--- config.mk ---
export PLATFORM = ihp-sg13g2
export DESIGN_NAME = pad_attr_cfg_ctrl
export DESIGN_NICKNAME = d
export VERILOG_FILES = /design/src/rtl/pad_attr_cfg_pkg.sv /design/src/rtl/pad_attr_rr_arb.sv /design/src/rtl/pad_attr_cfg_ctrl.sv
export SDC_FILE = /design/constraint.sdc
export NUM_CORES = 1
export LEC_CHECK = 0
export BUFFER_PORTS_ARGS = -buffer_cell sg13g2_buf_2
export CAP_MARGIN = 20
export CELL_PAD_IN_SITES_DETAIL_PLACEMENT = 1
export CELL_PAD_IN_SITES_GLOBAL_PLACEMENT = 2
export CORE_ASPECT_RATIO = 0.5
export CORE_MARGIN = 17
export CORE_UTILIZATION = 39
export CTS_CLUSTER_SIZE = 8
export DETAILED_ROUTE_END_ITERATION = 6
export GPL_TIMING_DRIVEN = 0
export PLACE_DENSITY_LB_ADDON = 0.12
export SYNTH_ARGS = -nofsm -noshare
export SYNTH_HDL_FRONTEND = slang
export SYNTH_SLANG_ARGS = --single-unit
--- constraint.sdc ---
create_clock -name clk_i -period 2.6 [get_ports clk_i]
set_input_delay 0.52 -clock clk_i [delete_from_list [all_inputs] [get_ports clk_i]]
set_output_delay 0.52 -clock clk_i [all_outputs]
set_load 0.01 [all_outputs]
--- src/rtl/pad_attr_cfg_pkg.sv ---
// rtl/pad_attr_cfg_pkg.sv - shared types and constants for the pad attribute config controller
// Contents: FSM state enum, latched-request struct (sized for the widest
// supported configuration), and the lock-bit position helper.
package pad_attr_cfg_pkg;

    // Upper bounds for the latched-request fields; instances narrower than
    // these zero-extend into the struct.
    localparam int ATTR_W_MAX = 64;
    localparam int IDX_W_MAX  = 8;
    localparam int REQ_W_MAX  = 8;

    typedef enum logic [1:0] {
        IDLE,
        APPLY,
        RESP,
        SETTLE
    } pad_attr_state_e;

    typedef struct packed {
        logic                  write;
        logic [IDX_W_MAX-1:0]  idx;
        logic [ATTR_W_MAX-1:0] attr;
        logic [REQ_W_MAX-1:0]  winner;
    } pad_attr_req_t;

    // The lock request travels in the top attribute bit.
    function automatic int pad_attr_lock_bit(input int attr_w);
        return attr_w - 1;
    endfunction

endpackage

--- src/rtl/pad_attr_rr_arb.sv ---
// rtl/pad_attr_rr_arb.sv - combinational round-robin winner select
// Ports: valid  - request vector
//        ptr    - highest-priority requester index
//        grant  - one-hot grant (zero when nothing valid)
//        winner - index of the granted requester
//        any    - at least one request valid
module pad_attr_rr_arb #(
    parameter int NumReq = 4,
    parameter int IdxW   = (NumReq > 1) ? $clog2(NumReq) : 1
) (
    input  logic [NumReq-1:0] valid,
    input  logic [IdxW-1:0]   ptr,
    output logic [NumReq-1:0] grant,
    output logic [IdxW-1:0]   winner,
    output logic              any
);

    // Scan offsets 0..NumReq-1 from the pointer; the first valid hit wins.
    always_comb begin
        grant  = '0;
        winner = '0;
        any    = 1'b0;
        for (int off = 0; off < NumReq; off++) begin
            for (int j = 0; j < NumReq; j++) begin
                if (!any && valid[j] && (j == (int'(ptr) + off) % NumReq)) begin
                    any      = 1'b1;
                    grant[j] = 1'b1;
                    winner   = IdxW'(j);
                end
            end
        end
    end

endmodule

--- src/rtl/pad_attr_cfg_ctrl.sv ---
// rtl/pad_attr_cfg_ctrl.sv - arbitrated, WARL-masked pad attribute register bank with settle gap
// Optional build macro: PAD_ATTR_LOCK_EN (per-pad sticky lock via attribute bit AttrW-1).
// Ports: clk_i/rst_i          - clock, synchronous active-high reset
//        req_valid/ready/write/pad/attr - per-requester request channel (packed)
//        warl_mask_i          - supported attribute bits
//        rsp_valid_o/attr/err - one-cycle response to the granted requester
//        pad_attr_o           - current attribute per pad (packed)
//        pad_attr_upd_o       - per-pad write strobe, aligned with the response
//        busy_o               - controller not in IDLE
module pad_attr_cfg_ctrl
    import pad_attr_cfg_pkg::*;
#(
    parameter int NumReq       = 4,
    parameter int NumPads      = 8,
    parameter int AttrW        = 32,
    parameter int SettleCycles = 3,
    parameter int PadIdxW      = $clog2(NumPads + 1)
) (
    input  logic                      clk_i,
    input  logic                      rst_i,
    input  logic [NumReq-1:0]         req_valid_i,
    output logic [NumReq-1:0]         req_ready_o,
    input  logic [NumReq-1:0]         req_write_i,
    input  logic [NumReq*PadIdxW-1:0] req_pad_i,
    input  logic [NumReq*AttrW-1:0]   req_attr_i,
    input  logic [AttrW-1:0]          warl_mask_i,
    output logic [NumReq-1:0]         rsp_valid_o,
    output logic [AttrW-1:0]          rsp_attr_o,
    output logic                      rsp_err_o,
    output logic [NumPads*AttrW-1:0]  pad_attr_o,
    output logic [NumPads-1:0]        pad_attr_upd_o,
    output logic                      busy_o
);

    localparam int ReqIdxW = (NumReq > 1) ? $clog2(NumReq) : 1;
    localparam int CntW    = (SettleCycles > 1) ? $clog2(SettleCycles) : 1;
    localparam bit HasSettle = (SettleCycles > 0);
    localparam logic [CntW-1:0] SettleLoad = HasSettle ? CntW'(SettleCycles - 1) : '0;

    pad_attr_state_e    state_q;
    pad_attr_req_t      req_q;
    logic [ReqIdxW-1:0] ptr_q;
    logic [CntW-1:0]    cnt_q;
    logic [AttrW-1:0]   pad_q [NumPads];

`ifdef PAD_ATTR_LOCK_EN
    localparam int PAD_ATTR_LOCK_BIT = pad_attr_lock_bit(AttrW);
    logic [NumPads-1:0] lock_q;
    logic               cur_lock;
`endif

    logic [NumReq-1:0]  grant;
    logic [ReqIdxW-1:0] winner;
    logic               grant_any;

    logic               sel_write;
    logic [PadIdxW-1:0] sel_pad;
    logic [AttrW-1:0]   sel_attr;

    logic [AttrW-1:0]   cur_attr;
    logic [AttrW-1:0]   masked;
    logic [AttrW-1:0]   new_attr;
    logic               idx_ok;
    logic               apply_err;
    logic               apply_wr;

    pad_attr_rr_arb #(
        .NumReq (NumReq),
        .IdxW   (ReqIdxW)
    ) u_arb (
        .valid  (req_valid_i),
        .ptr    (ptr_q),
        .grant  (grant),
        .winner (winner),
        .any    (grant_any)
    );

    // Ready is the grant itself, only offered in IDLE and never during reset.
    assign req_ready_o = (state_q == IDLE && !rst_i) ? grant : '0;
    assign busy_o      = (state_q != IDLE);

    for (genvar p = 0; p < NumPads; p++) begin : g_pad_out
        assign pad_attr_o[p*AttrW +: AttrW] = pad_q[p];
    end

    // Payload mux of the granted requester.
    always_comb begin
        sel_write = 1'b0;
        sel_pad   = '0;
        sel_attr  = '0;
        for (int i = 0; i < NumReq; i++) begin
            if (grant[i]) begin
                sel_write = req_write_i[i];
                sel_pad   = req_pad_i[i*PadIdxW +: PadIdxW];
                sel_attr  = req_attr_i[i*AttrW +: AttrW];
            end
        end
    end

    // APPLY decision: range check (and lock check), masked write value and
    // the post-write value returned in the response.
    always_comb begin
        cur_attr = '0;
        idx_ok   = 1'b0;
`ifdef PAD_ATTR_LOCK_EN
        cur_lock = 1'b0;
`endif
        for (int p = 0; p < NumPads; p++) begin
            if (req_q.idx == IDX_W_MAX'(p)) begin
                cur_attr = pad_q[p];
                idx_ok   = 1'b1;
`ifdef PAD_ATTR_LOCK_EN
                cur_lock = lock_q[p];
`endif
            end
        end
        masked = AttrW'(req_q.attr & ATTR_W_MAX'(warl_mask_i));
`ifdef PAD_ATTR_LOCK_EN
        // The lock request bit is consumed, never stored.
        masked[PAD_ATTR_LOCK_BIT] = 1'b0;
        apply_err = !idx_ok || (req_q.write && cur_lock);
`else
        apply_err = !idx_ok;
`endif
        apply_wr = req_q.write && !apply_err;
        new_attr = apply_wr ? masked : cur_attr;
    end

    always_ff @(posedge clk_i) begin
        if (rst_i) begin
            state_q        <= IDLE;
            req_q          <= '0;
            ptr_q          <= '0;
            cnt_q          <= '0;
            rsp_valid_o    <= '0;
            rsp_attr_o     <= '0;
            rsp_err_o      <= 1'b0;
            pad_attr_upd_o <= '0;
            for (int p = 0; p < NumPads; p++) begin
                pad_q[p] <= '0;
            end
`ifdef PAD_ATTR_LOCK_EN
            lock_q <= '0;
`endif
        end else begin
            rsp_valid_o    <= '0;
            rsp_attr_o     <= '0;
            rsp_err_o      <= 1'b0;
            pad_attr_upd_o <= '0;
            case (state_q)
                IDLE: begin
                    if (grant_any) begin
                        req_q <= '{write:  sel_write,
                                   idx:    IDX_W_MAX'(sel_pad),
                                   attr:   ATTR_W_MAX'(sel_attr),
                                   winner: REQ_W_MAX'(winner)};
                        state_q <= APPLY;
                    end
                end
                APPLY: begin
                    for (int p = 0; p < NumPads; p++) begin
                        if (apply_wr && req_q.idx == IDX_W_MAX'(p)) begin
                            pad_q[p]          <= masked;
                            pad_attr_upd_o[p] <= 1'b1;
`ifdef PAD_ATTR_LOCK_EN
                            if (req_q.attr[PAD_ATTR_LOCK_BIT]) begin
                                lock_q[p] <= 1'b1;
                            end
`endif
                        end
                    end
                    for (int i = 0; i < NumReq; i++) begin
                        rsp_valid_o[i] <= (req_q.winner == REQ_W_MAX'(i));
                    end
                    rsp_attr_o <= apply_err ? '0 : new_attr;
                    rsp_err_o  <= apply_err;
                    state_q    <= RESP;
                end
                RESP: begin
                    if (req_q.winner == REQ_W_MAX'(NumReq - 1)) begin
                        ptr_q <= '0;
                    end else begin
                        ptr_q <= ReqIdxW'(req_q.winner + REQ_W_MAX'(1));
                    end
                    // A successful write is exactly the case that raised a strobe.
                    if (HasSettle && (|pad_attr_upd_o)) begin
                        cnt_q   <= SettleLoad;
                        state_q <= SETTLE;
                    end else begin
                        state_q <= IDLE;
                    end
                end
                SETTLE: begin
                    if (cnt_q == '0) begin
                        state_q <= IDLE;
                    end else begin
                        cnt_q <= cnt_q - CntW'(1);
                    end
                end
                default: state_q <= IDLE;
            endcase
        end
    end

endmodule

# --- After elaboration in Yosys (flattened, before gate mapping) ---
# Memories as Yosys holds them, arrays and structs flattened.
# Index checks and enable logic that the tools add are counted.
totals:
  register_bits: 90
  mem_bits_ro: 0
  input_bits: 186
  n_memories: 1
  mem_bits_rw: 256
  latch_bits: 0
classes:
  n_bitwise: 14
  n_reduce_logical: 77
  n_lt_le_gt_ge: 0
  n_eq_ne: 29
  n_div: 0
  n_shift: 0
  n_mux: 126
  add_sub_neg: 5
  n_mul: 0
mem_list:
  columns: ["memory", "depth", "width", "read_ports", "rd_clocked_by_memory_dff", "wr", "line_no", "text"]
  rows:
  - ["pad_q", 8, 32, 8, 0, 8, "pad_attr_cfg_ctrl.sv:44", "logic [AttrW-1:0] pad_q [NumPads];"]
ops:
  columns: ["operator", "n"]
  rows:
  - ["2-to-1 mux 32 bit", 21]
  - ["logical NOT 32 bit", 4]
  - ["2-to-1 mux 1 bit", 78]
  - ["logical AND 1 bit", 41]
  - ["2-to-1 mux 2 bit", 20]
  - ["AND 32 bit", 1]
  - ["2-to-1 mux 4 bit", 5]
  - ["equality test 3 bit, first input constant", 6]
  - ["logical NOT 1 bit", 17]
  - ["equality test 4 x 3 -> 1 bit, second input constant", 4]
  - ["logical NOT 8 bit", 2]
  - ["equality test 2 x 3 -> 1 bit, first input constant", 3]
  - ["equality test 2 bit, second input constant", 4]
  - ["equality test 4 x 2 -> 1 bit, second input constant", 2]
  - ["inequality test 2 bit, second input constant", 4]
  - ["OR 1 bit", 8]
  - ["one-hot mux 2 bit (4 select lines)", 1]
  - ["OR reduction 2 bit", 4]
  - ["OR reduction 8 bit", 1]
  - ["adder 2 x 1 -> 2 bit, second input constant", 2]
  - ["adder 2 bit, second input constant", 2]
  - ["equality test 2 x 1 -> 1 bit, second input constant", 2]
  - ["equality test 2 bit, first input constant", 2]
  - ["equality test 4 x 1 -> 1 bit, second input constant", 1]
  - ["10 further kinds", 16]

# --- Logic depth before layout (Yosys ltp) ---
# Gate-level depths: netlist (run 1).
depth:
  word_depth: 65
  depth_mapped: 10

# --- Cells and area by module ---
# From an unflattened synthesis (run 1), not the netlist that was laid out.
unflattened:
  cells_unflattened: 1932
  area_unflattened_um2: 34329.9
by_module_without_submodules:
  columns: ["module", "area_each_um2", "n_inst", "cells_each"]
  rows:
  - ["pad_attr_cfg_ctrl", 33979.7, 1, 1896]
  - ["pad_attr_rr_arb", 350.2, 1, 36]

# --- Worst setup path after synthesis (run 1) ---
# Ideal clock, no wire load.
synth_path:
  path_type: "in2out"
  startpoint: "in req_valid_i[0]"
  endpoint: "out req_ready_o[1]"
  cell_stages: 7
  arrival_ns: 1.251
  required_ns: 2.080
  slack_ns: 0.829
  path_cell_list: "buf_4 -> or2_1 -> a221oi_1 -> buf_2 -> buf_8 -> buf_16 -> nor2b_1"
synth_via:
  elab_chain_len: 55
  elab_cells_between_ends: 58
  cone_classes: "mux (18); reduce/logical (40)"
synth_lines:
  columns: ["item", "line_no", "text"]
  rows:
  - ["start: declaration", "pad_attr_cfg_ctrl.sv:21", "input logic [NumReq-1:0] req_valid_i,"]
  - ["logical AND 1 bit", "pad_attr_rr_arb.sv:25", "if (!any && valid[j] && (j == (int'(ptr) + off) % NumReq)) begin"]
  - ["2-to-1 mux 1 bit", "pad_attr_rr_arb.sv:25", null]
  - ["logical NOT 1 bit", "pad_attr_rr_arb.sv:25", null]
  - ["logical AND 1 bit (2 in series)", "pad_attr_rr_arb.sv:25", null]
  - ["2-to-1 mux 1 bit", "pad_attr_rr_arb.sv:25", null]
  - ["logical NOT 1 bit", "pad_attr_rr_arb.sv:25", null]
  - ["logical AND 1 bit (2 in series)", "pad_attr_rr_arb.sv:25", null]
  - ["2-to-1 mux 1 bit", "pad_attr_rr_arb.sv:25", null]
  - ["[... 35 more ...]", null, null]
  - ["2-to-1 mux 1 bit", "pad_attr_rr_arb.sv:25", null]
  - ["logical NOT 1 bit", "pad_attr_rr_arb.sv:25", null]
  - ["logical AND 1 bit (2 in series)", "pad_attr_rr_arb.sv:25", null]
  - ["2-to-1 mux 1 bit", "pad_attr_rr_arb.sv:25", null]
  - ["logical NOT 1 bit", "pad_attr_rr_arb.sv:25", null]
  - ["logical AND 1 bit (2 in series)", "pad_attr_rr_arb.sv:25", null]
  - ["2-to-1 mux 1 bit (*)", "pad_attr_rr_arb.sv:25", null]
  - ["2-to-1 mux 4 bit (*)", "pad_attr_cfg_ctrl.sv:79", "assign req_ready_o = (state_q == IDLE && !rst_i) ? grant : '0;"]
  - ["end: declaration", "pad_attr_cfg_ctrl.sv:22", "output logic [NumReq-1:0] req_ready_o,"]
# Mark *: on every way between the ends. The rest lies on a longest branch, timed or not.

# --- Worst setup path in the final report (run 1) ---
layout_path:
  startpoint: "reg req_q[73] in the netlist's numbering"
  endpoint: "reg rsp_attr_o[13]"
layout_via:
  elab_chain_len: 11
  elab_cells_between_ends: 28
  cone_classes: "eq/ne (7); mux (17); bitwise (1); reduce/logical (3)"
layout_lines:
  columns: ["item", "line_no", "text"]
  rows:
  - ["start: declaration", "pad_attr_cfg_ctrl.sv:41", "pad_attr_req_t req_q;"]
  - ["start signal: assignment", "pad_attr_cfg_ctrl.sv:153", "req_q <= '{write: sel_write,"]
  - ["logical NOT 8 bit", "pad_attr_cfg_ctrl.sv:109", "if (req_q.idx == IDX_W_MAX'(p)) begin"]
  - ["2-to-1 mux 1 bit (8 in series)", "pad_attr_cfg_ctrl.sv:109", null]
  - ["NOT 1 bit (no source line) / logical AND 1 bit (equally long branches)", null, null]
  - ["OR reduction 3 bit (no source line) / 2-to-1 mux 32 bit (equally long branches)", null, null]
  - ["end signal: assignment", "pad_attr_cfg_ctrl.sv:175", "rsp_attr_o <= apply_err ? '0 : new_attr;"]
  - ["end: declaration", "pad_attr_cfg_ctrl.sv:28", "output logic [AttrW-1:0] rsp_attr_o,"]
# Parallel ways exist; a longest one is shown, timed or not.
# A chain may end at the register's enable or synchronous reset.

==> reports/results.ini, run 1 <==
[outcome]
run_status = complete, no violations

[finish]
finish.cell_count_without_fillers = 2811
fill_cells = 5315
layout-area-overhead-vs-synth_pct = 34.3
utilization_pct = 53.9
finish.net_count = 2994
final_design_area_no_fill_um2 = 42700
post_route_cells_drive_above_1_share_pct = 24.5
n_antenna_cell = 0

[pwr]
power.total_mw = 14.1
pwr_density_cell_nw_per_um2 = 330
p_leak_nw = 2290
vdd.ir_drop.worst_mv = 16.4

[drt]
drt-vias-per-instance = 6.44
vias = 18100
final_antenna_net_count = 0
detail_route.iter0.violations = 1529
postRouteWirelength_um = 138000
drc_errors = 0
detailedRoute.firstPassIterationCount = 5
drt-wirelength-per-cell_um = 49.1

[worst_hold_path]
path_class_of_the_lowest_slack_min_delay_path = flip-flop to flip-flop

[timing]
worst_pin_slew_ns = 0.677
worst_hold_check_slack_ns = 0.298
max_freq_mhz = 387
final_report_max_slew_violation_count = 0
number_of_max_fanout_violations_in_the_final_report = 0
fin_tns_setup_ns = 0
timing.slew.headroom_pct = 73.0
final.period_utilization_pct = 99.4
fin_worst_skew_ns = 0.0152
grt_setup_unrepaired = false
setup-violations-final = 0
finalCriticalPeriod_ns = 2.58
fin_hold_viols = 0
setup_slack_ns = 0.0152

[global_route]
number_of_global_route_vias_before_repair = 18300
number_of_antenna_violations_at_the_first_check_in_global_routing = 0
grt_pass1_wl_um = 183000
gr-total-overflow = 0
largest_net_degree_at_the_start_of_global_routing = 9
grt_usage_pct = 16.8

[cts]
worst_setup_hold_path_clk_slew_ns = 0.03
tritoncts.num_buffers = 53
clock_tree.root_cell = sg13g2_buf_16
clock_sinks = 346
clock_tree.htree_level_count = 3
clock_tree_from_tritoncts = done
cts-root-to-sink-buffers = 3
worst_skew_pair.late_latency_ns = 0.30
post-cts-setup-buffers = 0

[yosys]
ys_seq_area_share_pct = 53.4
yosys_register_bits = 346
synth_area_leaders = sg13g2_dfrbpq_1 53%, sg13g2_o21ai_1 7.7%, sg13g2_nand3b_1 7.7%
synthCells = 1736
synth_top_cell_area_share_pct = 53.4
combined_area_of_all_synthesized_cells_um2 = 31800
post-synth-top-area-cell = sg13g2_dfrbpq_1
ys_warn_count = 1
synthesis.area_per_instance_um2 = 18.3
number_of_unique_standard_cell_types_used_by_synthesis = 36

[floorplan]
num_rows = 52
start_util_pct = 40.1
design.core.area_um2 = 79300
die_width_um = 438
design.die.area_um2 = 103000
dieHeight_um = 236
num_io_pins = 492
taps = 0

[critical_path]
crit_path_frequent_cell = sg13g2_buf_2
cp_max_fo = 8
crit_path_cell_trace = buf_4 -> buf_8 -> buf_1 -> buf_4 -> buf_2 -> buf_4 -> buf_2 -> buf_2 -> buf_2 -> nand2_1 -> a221oi_1
critical_path_top_delay_cell = sg13g2_buf_1
cp.buffers_inverters = 9
startpoint_type = flip-flop
critPathCaptureType = flip-flop
max_stage_delay_ns = 0.29
timing.critical_path.required_ns = 2.71
crit_arrival_ns = 2.69
criticalPathCategory = flip-flop to flip-flop
critical-path-top-delay-family = buffers and inverters

[place]
dp.final_hpwl_um = 113000
post-place-ws_ns = -0.352
port-buffer-count = 489
detailed_place.area_um2 = 40000
dp.cells = 2753
final_weighted_congestion_in_routability_driven_placement = 0.583

[run]
drv_cap = 0

[layout by cell type (no fill, tap or decap)]
cell type	count
sg13g2_nor2_1	43
sg13g2_nand2b_2	1
sg13g2_nor2_2	4
sg13g2_nand3b_1	192
sg13g2_mux2_1	45
sg13g2_buf_16	59
sg13g2_and2_1	87
sg13g2_nor4_1	7
sg13g2_a221oi_1	134
sg13g2_nand4_1	1
sg13g2_o21ai_1	271
sg13g2_a22oi_1	95
sg13g2_a21oi_1	22
sg13g2_a21oi_2	2
sg13g2_buf_4	64
sg13g2_xnor2_1	1
sg13g2_mux4_1	5
sg13g2_nand2_2	5
sg13g2_buf_2	535
sg13g2_and4_1	1
sg13g2_buf_8	13
sg13g2_dfrbpq_1	346
sg13g2_buf_1	264
sg13g2_nand3_1	8
sg13g2_nor2b_2	3
sg13g2_inv_1	56
sg13g2_nor3_2	1
sg13g2_a21o_1	15
sg13g2_nand2b_1	15
sg13g2_and3_1	6
sg13g2_inv_2	2
sg13g2_nor2b_1	21
sg13g2_tiehi	346
sg13g2_nand2_1	124
sg13g2_or2_1	5
sg13g2_nor3_1	12
[path summary, 6_finish.rpt]
| check | start | end | slack [ns] | cells after the start |
|---|---|---|---|---|
| worst min-delay path | pad_q[1][85] | pad_q[1][85] | 0.30 | 2 |
| worst max-delay path | req_q[73] | rsp_attr_o[13] | 0.02 | 11 |
| worst max register to register | req_q[73] | rsp_attr_o[13] | 0.02 | 11 |
| worst min register to register | pad_q[1][85] | pad_q[1][85] | 0.30 | 2 |
[cells in the mapped netlist, drive strengths merged]
master and n:
or2 5, and2 87, tiehi 1, nand2 129
xnor2 1, mux2 45, a21o 15, nor2 47
nor3 13, nand4 1, nor4 7, o21ai 271
dfrbpq 346, and3 6, a22oi 95, a21oi 24
a221oi 134, nand2b 16, nor2b 24, and4 1
inv 58, mux4 5, nand3b 192, nand3 8
buf 205
[worst reg2reg max path: cells and delay by family, from the launching register on]
kind / cells / stage delay [ns]
buffers and inverters: 9 / 1.93
AND/OR/NAND/NOR: 1 / 0.10
AO/OA/AOI/OAI: 1 / 0.23
flip-flops: 1 / 0.17
[flip-flops by register name (all words and copies together) (netlist names)]
register,cells
rsp_valid_o,4
rsp_err_o,1
rsp_attr_o,32
req_q,39
ptr_q,2
cnt_q,2
pad_attr_upd_o,8
pad_q,256
state_q,2
[cell type report]
type | count | area, um^2 | share of cell area (%)
Buffer | 205 | 2280 | 5.34
Tie cell | 346 | 2510 | 5.88
Sequential cell | 346 | 17000 | 39.7
Inverter | 58 | 319 | 0.748
Clock buffer | 58 | 2630 | 6.16
Multi-Input combinational cell | 1126 | 12200 | 28.6
Timing Repair Buffer | 672 | 5770 | 13.5
[layer usage]
layer	track usage, %	wire [um]	vias to the layer above
Metal2	37.3	64300	8840
Metal4	0.448	6380	71
Metal3	29.5	65800	799
Metal5	0.502	1550	-
Metal1	-	-	8383
[logic make-up after synthesis]
family,synth area share (%)
compound gates,18.4
xor+xnor,0.0457
buf+inv,8.17
flops,53.4
mux,3.17
other cells,0.0228
simple gates,16.8
[report_power, final]
part | total [mW] | switching, mW | internal, mW
Clock | 5.01 | 1.77 | 3.24
Combinational | 1.67 | 1.14 | 0.533
Sequential | 7.40 | 0.0419 | 7.35
[repair_timing]
action | in CTS | in global routing
gates resized for setup | 2 | 3
hold buffers | 0 | 0
endpoints found under the setup margin | 8 | 6
(Power assumes the default switching activity.)
==> run 2: changes to the inputs <==
--- a/config.mk
+++ b/config.mk
@@ -16,6 +16,7 @@
 export DETAILED_ROUTE_END_ITERATION = 6
 export GPL_TIMING_DRIVEN = 0
 export PLACE_DENSITY_LB_ADDON = 0.12
+export RECOVER_POWER = 100
 export SYNTH_ARGS = -nofsm -noshare
 export SYNTH_HDL_FRONTEND = slang
 export SYNTH_SLANG_ARGS = --single-unit
==> reports/results.ini, run 2 (synthesized netlist as in run 1, its figures left out) <==
[pwr]
p_leak_nw = 2300  ; was 2290 nW
pwr_density_cell_nw_per_um2 = 336  ; was 330 nW/um^2
vdd.ir_drop.worst_mv = 16.4  ; about the same
power.total_mw = 14.0  ; was 14.1 mW

[critical_path]
critical_path_top_delay_cell = sg13g2_buf_1  ; unchanged
cp_max_fo = 8  ; unchanged
timing.critical_path.required_ns = 2.71  ; about the same
crit_path_frequent_cell = sg13g2_buf_1  ; was sg13g2_buf_2
critPathCaptureType = flip-flop  ; unchanged
startpoint_type = flip-flop  ; unchanged
crit_path_cell_trace = buf_2 -> inv_2 -> buf_1 -> nor2_1 -> buf_1 -> buf_1 -> buf_1 -> buf_1 -> a21oi_1 -> a221oi_1  ; was buf_4 -> buf_8 -> buf_1 -> buf_4 -> buf_2 -> buf_4 -> buf_2 -> buf_2 -> buf_2 -> nand2_1 -> a221oi_1
crit_arrival_ns = 2.71  ; was 2.69 ns
crit-reg2reg-launch = req_q[80]  ; was req_q[73]
r2r_slack_ns = 0.0005  ; was 0.02 ns
r2r_end = rsp_attr_o[7]  ; was rsp_attr_o[13]
reg2reg_depth = 10  ; was 11
criticalPathCategory = flip-flop to flip-flop  ; unchanged
max_stage_delay_ns = 0.39  ; was 0.29 ns

[cts]
cts-root-to-sink-buffers = 3  ; unchanged
worst_setup_hold_path_clk_slew_ns = 0.03  ; about the same
hold_buffers = 0  ; unchanged
clock_tree.root_cell = sg13g2_buf_16  ; unchanged
clock_tree.htree_level_count = 3  ; unchanged
worst_skew_pair.late_latency_ns = 0.29  ; was 0.30 ns
clock_sinks = 346  ; unchanged
clock_tree_from_tritoncts = done  ; unchanged
tritoncts.num_buffers = 53  ; unchanged

[worst_hold_path]
min_path_cells = 2  ; unchanged
worst_hold_startpoint = pad_q[1][103]  ; was pad_q[1][85]
worstHoldEndpoint = pad_q[1][103]  ; was pad_q[1][85]
path_class_of_the_lowest_slack_min_delay_path = flip-flop to flip-flop  ; unchanged

[finish]
fill_cells = 5450  ; was 5315
layout.cells.most_common_list = 624 x sg13g2_buf_1, 346 x sg13g2_dfrbpq_1, 346 x sg13g2_tiehi, 271 x sg13g2_o21ai_1, 216 x sg13g2_buf_2  ; was 535 x sg13g2_buf_2, 346 x sg13g2_dfrbpq_1, 346 x sg13g2_tiehi, 271 x sg13g2_o21ai_1, 264 x sg13g2_buf_1
layout-area-overhead-vs-synth_pct = 31.3  ; was 34.3%
post_route_cells_drive_above_1_share_pct = 11.4  ; was 24.5%
n_antenna_cell = 0  ; unchanged
largest_registers = pad_q: 256 flops, req_q: 39 flops, rsp_attr_o: 32 flops  ; unchanged
finish.net_count = 2994  ; unchanged
area_of_the_multi_input_gates_um2 = 12200  ; about the same
largest_register = pad_q  ; unchanged
seq_area_um2 = 17000  ; unchanged
largest_reg_flops = 256  ; unchanged
mostFrequentLayoutCell = sg13g2_buf_1  ; was sg13g2_buf_2

[floorplan]
design.die.area_um2 = 103000  ; unchanged
die_width_um = 438  ; unchanged
num_io_pins = 492  ; unchanged
taps = 0  ; unchanged
num_rows = 52  ; unchanged
design.core.area_um2 = 79300  ; unchanged
start_util_pct = 40.1  ; unchanged
dieHeight_um = 236  ; unchanged

[outcome]
run_status = complete, no violations  ; unchanged

[timing]
fin_hold_viols = 0  ; unchanged
setup-violations-final = 0  ; unchanged
number_of_max_fanout_violations_in_the_final_report = 0  ; unchanged
max_freq_mhz = 385  ; was 387 MHz
fin_worst_skew_ns = 0.0125  ; was 0.0152 ns
final.period_utilization_pct = 100  ; was 99.4%
final_report_max_slew_violation_count = 0  ; unchanged
worst_pin_slew_ns = 0.703  ; was 0.677 ns
timing.slew.headroom_pct = 72.0  ; was 73.0%
grt_setup_unrepaired = false  ; unchanged
worst_hold_check_slack_ns = 0.296  ; was 0.298 ns
finalCriticalPeriod_ns = 2.60  ; was 2.58 ns

[drt]
vias = 18000  ; was 18100
detail_route.iter0.violations = 1471  ; was 1529
drt-wirelength-per-cell_um = 49.0  ; was 49.1 um
metal3WireLength_um = 65900  ; was 65800 um
drc_errors = 0  ; unchanged
drt-vias-per-instance = 6.41  ; was 6.44
detailedRoute.firstPassIterationCount = 5  ; unchanged
metal2_length_um = 63900  ; was 64300 um
postRouteWirelength_um = 138000  ; about the same
dr_wl_metal4_um = 6480  ; was 6380 um
final_antenna_net_count = 0  ; unchanged

[global_route]
grt_usage_pct = 16.8  ; unchanged
number_of_antenna_violations_at_the_first_check_in_global_routing = 0  ; unchanged
grt_pass1_wl_um = 183000  ; unchanged
gr-total-overflow = 0  ; unchanged
largest_net_degree_at_the_start_of_global_routing = 9  ; unchanged
number_of_global_route_vias_before_repair = 18300  ; unchanged

[place]
port-buffer-count = 489  ; unchanged
final_weighted_congestion_in_routability_driven_placement = 0.583  ; unchanged
dp.final_hpwl_um = 113000  ; unchanged

[run]
drv_cap = 0  ; unchanged

==> run 2: worst max-delay path, delay by kind of cell (launching register included) <==
kind                   cells  cell delay, ns
flip-flops                 1            0.21
AND/OR/NAND/NOR            1            0.13
AO/OA/AOI/OAI              2            0.36
buffers and inverters      7            1.72
==> run 2: final cells by class <==
cell class	instances	share of cell area (%)
Multi-Input combinational cell	1126	29.2
Sequential cell	346	40.6
Timing Repair Buffer	672	12.5
Inverter	58	0.766
Clock buffer	58	6.31
Buffer	205	4.54
Tie cell	346	6.02
==> run 2: what timing repair did <==
item	CTS	global route
setup buffers	0	0
setup endpoints to repair	8	6
gates resized for setup	2	3
cloned	0	0
==> run 2: metal layers <==
metal	GRT usage [%]	part of all wire [%]	vias to the layer above
Metal5	0.502	1.2	-
Metal4	0.448	4.7	67
Metal3	29.5	48	780
Metal2	37.3	46	8789
Metal1	-	-	8384
==> run 2: metrics by stage <==
stage | setup WS [ns] | util (%) | instance area, um^2 | TNS, ns | cells
global route | 0.0291 | 52.6 | 41700 | 0 | 2811
global placement | 0.510 | 48.8 | 38700 | 0 | 2570
finish | 0.000534 | 52.6 | 41700 | 0 | 2811
detailed placement | -0.352 | 50.5 | 40000 | -2.27 | 2753
floorplan | 0.829 | - | 34300 | 0 | 2081
CTS | 0.00644 | 53.8 | 42700 | 0 | 2811
==> run 2: how the worst max path moves through the flow <==
stage | startpoint | end | slack, ns | depth (start not counted)
floorplan | req_valid_i[0] | req_ready_o[1] | 0.83 | 7
global placement | rst_i | req_ready_o[0] | 0.51 | 6
detailed placement | req_q[73] | rsp_attr_o[13] | -0.35 | 11
CTS | req_q[74] | rsp_attr_o[20] | 0.006 | 11
global route | req_q[80] | pad_q[0][86] | 0.03 | 12
finish | req_q[80] | rsp_attr_o[7] | 0.0005 | 10
==> run 2: report_power, final <==
group	internal (mW)	switching (mW)
combinational	0.502	1.13
clock	3.24	1.77
sequential	7.35	0.0406
total	11.1	2.93
==> run 3: changes to the inputs <==
--- a/config.mk
+++ b/config.mk
@@ -15,7 +15,7 @@
 export CTS_CLUSTER_SIZE = 8
 export DETAILED_ROUTE_END_ITERATION = 6
 export GPL_TIMING_DRIVEN = 0
-export PLACE_DENSITY_LB_ADDON = 0.12
+export PLACE_DENSITY = 0.84
 export RECOVER_POWER = 100
 export SYNTH_ARGS = -nofsm -noshare
 export SYNTH_HDL_FRONTEND = slang
==> reports/results.ini, run 3 (synthesized netlist as in run 1, its figures left out) <==
[outcome]
run_status = finished with violations  ; was complete, no violations
violations = negative setup slack

[timing]
worst_pin_slew_ns = 0.687  ; was 0.703 ns
final.period_utilization_pct = 102  ; was 100%
fin_worst_skew_ns = 0.00778  ; was 0.0125 ns
grt_setup_unrepaired = false  ; unchanged
fin_hold_viols = 0  ; unchanged
number_of_max_fanout_violations_in_the_final_report = 0  ; unchanged
finalCriticalPeriod_ns = 2.66  ; was 2.60 ns
final_report_max_slew_violation_count = 0  ; unchanged
timing.slew.headroom_pct = 72.6  ; was 72.0%
setup_slack_ns = -0.0635  ; was 0.000534 ns
setup-violations-final = 3  ; was 0
max_freq_mhz = 375  ; was 385 MHz
fin_tns_setup_ns = -0.0688  ; was 0 ns

[critical_path]
startpoint_type = flip-flop  ; unchanged
critPathCaptureType = flip-flop  ; unchanged
timing.critical_path.required_ns = 2.68  ; was 2.71 ns
criticalPathCategory = flip-flop to flip-flop  ; unchanged
cp_max_fo = 8  ; unchanged
crit_arrival_ns = 2.74  ; was 2.71 ns

[drt]
final_antenna_net_count = 0  ; unchanged
metal2_length_um = 66000  ; was 63900 um
drt-wirelength-per-cell_um = 50.1  ; was 49.0 um
drt-vias-per-instance = 6.56  ; was 6.41
dr_wl_metal4_um = 7070  ; was 6480 um
drc_errors = 0  ; unchanged
vias = 18400  ; was 18000
postRouteWirelength_um = 141000  ; was 138000 um
detailedRoute.firstPassIterationCount = 5  ; unchanged
detail_route.iter0.violations = 1518  ; was 1471
metal3WireLength_um = 66500  ; was 65900 um

[cts]
clock_tree_from_tritoncts = done  ; unchanged
hold_buffers = 0  ; unchanged
worst_skew_pair.late_latency_ns = 0.29  ; about the same
tritoncts.num_buffers = 53  ; unchanged
clock_tree.root_cell = sg13g2_buf_16  ; unchanged
clock_sinks = 346  ; unchanged
worst_setup_hold_path_clk_slew_ns = 0.03  ; about the same
clock_tree.htree_level_count = 3  ; unchanged
cts-root-to-sink-buffers = 3  ; unchanged
post-cts-setup-buffers = 0  ; unchanged

[floorplan]
num_rows = 52  ; unchanged
num_io_pins = 492  ; unchanged
start_util_pct = 40.1  ; unchanged
dieHeight_um = 236  ; unchanged
die_width_um = 438  ; unchanged
design.core.area_um2 = 79300  ; unchanged
design.die.area_um2 = 103000  ; unchanged
taps = 0  ; unchanged

[pwr]
power.total_mw = 14.1  ; was 14.0 mW
pwr_density_cell_nw_per_um2 = 338  ; was 336 nW/um^2
vdd.ir_drop.worst_mv = 23.9  ; was 16.4 mV
p_leak_nw = 2310  ; was 2300 nW

[finish]
final_design_area_no_fill_um2 = 41700  ; about the same
layout-area-overhead-vs-synth_pct = 31.3  ; about the same
utilization_pct = 52.6  ; about the same
post_route_cells_drive_above_1_share_pct = 11.4  ; unchanged
mostFrequentLayoutCell = sg13g2_buf_1  ; unchanged
layout.cells.most_common_list = 625 x sg13g2_buf_1, 346 x sg13g2_dfrbpq_1, 346 x sg13g2_tiehi, 271 x sg13g2_o21ai_1, 218 x sg13g2_buf_2  ; was 624 x sg13g2_buf_1, 346 x sg13g2_dfrbpq_1, 346 x sg13g2_tiehi, 271 x sg13g2_o21ai_1, 216 x sg13g2_buf_2
largest_registers = pad_q: 256 flops, req_q: 39 flops, rsp_attr_o: 32 flops  ; unchanged
largest_reg_flops = 256  ; unchanged
n_antenna_cell = 0  ; unchanged
finish.net_count = 2994  ; unchanged
largest_register = pad_q  ; unchanged

[global_route]
number_of_antenna_violations_at_the_first_check_in_global_routing = 0  ; unchanged
largest_net_degree_at_the_start_of_global_routing = 9  ; unchanged
gr-total-overflow = 0  ; unchanged
grt_usage_pct = 17.1  ; was 16.8%
number_of_global_route_vias_before_repair = 18500  ; was 18300
grt_pass1_wl_um = 186000  ; was 183000 um

[run]
drv_cap = 0  ; unchanged

[place]
post-place-ws_ns = -0.385  ; was -0.352 ns
dp.final_hpwl_um = 115000  ; was 113000 um
port-buffer-count = 489  ; unchanged
detailed_place.area_um2 = 40000  ; unchanged
final_weighted_congestion_in_routability_driven_placement = 0.561  ; was 0.583

[worst_hold_path]
path_class_of_the_lowest_slack_min_delay_path = flip-flop to flip-flop  ; unchanged

-- run 3: cell type report --
class | count | area, um^2
buffer | 205 | 1880
clock buffer | 58 | 2630
fill | 5447 | 37600
inverter | 58 | 318
multi-input combinational | 1126 | 12200
sequential | 346 | 17000
tie | 346 | 2510
timing repair buffer | 672 | 5220
-- run 3: final timing paths --
path | startpoint | endpoint | slack (ns) | cells past startpoint
worst min-delay path | pad_q[1][81] | pad_q[1][81] | 0.30 | 2
worst min register to register | pad_q[1][81] | pad_q[1][81] | 0.30 | 2
worst max register to register | req_q[72] | rsp_attr_o[1] | -0.06 | 8
worst max-delay path | req_q[72] | rsp_attr_o[1] | -0.06 | 8
-- run 3: timing repair --
| item | 4_1_cts | 5_1_grt |
|---|---|---|
| pin swaps | 0 | 0 |
| resized for setup | 3 | 1 |
| endpoints found under the hold margin | 0 | 0 |
| endpoints found under the setup margin | 9 | 8 |
-- run 3: per-stage QoR --
step / hold slack, ns / std cells
floorplan: 0.277 / 2081
CTS: 0.295 / 2811
detailed placement: 0.288 / 2753
finish: 0.296 / 2811
global route: 0.310 / 2811
global placement: 0.282 / 2570
-- run 3: worst max-delay path: stages, from the launching register on --
cell and delay [ns]:
sg13g2_dfrbpq_1 0.25, sg13g2_buf_1 0.18, sg13g2_buf_1 0.24, sg13g2_buf_2 0.21, sg13g2_buf_1 0.29, sg13g2_nor2b_1 0.63, sg13g2_a221oi_1 0.21, sg13g2_a21o_1 0.18
sg13g2_a221oi_1 0.27
-- run 3: routing by layer --
| metal | vias to the layer above | share of wire [%] | track usage, % |
|---|---|---|---|
| Metal1 | 8369 | - | - |
| Metal2 | 9197 | 47 | 38.5 |
| Metal3 | 806 | 47 | 29.6 |
| Metal4 | 63 | 5.0 | 0.965 |
| Metal5 | - | 0.81 | 0.332 |
-- run 3: power breakdown --
part           internal, mW  switching [mW]
sequential             7.35          0.0437
combinational         0.505            1.15
clock                  3.24            1.78
total                  11.1            2.97
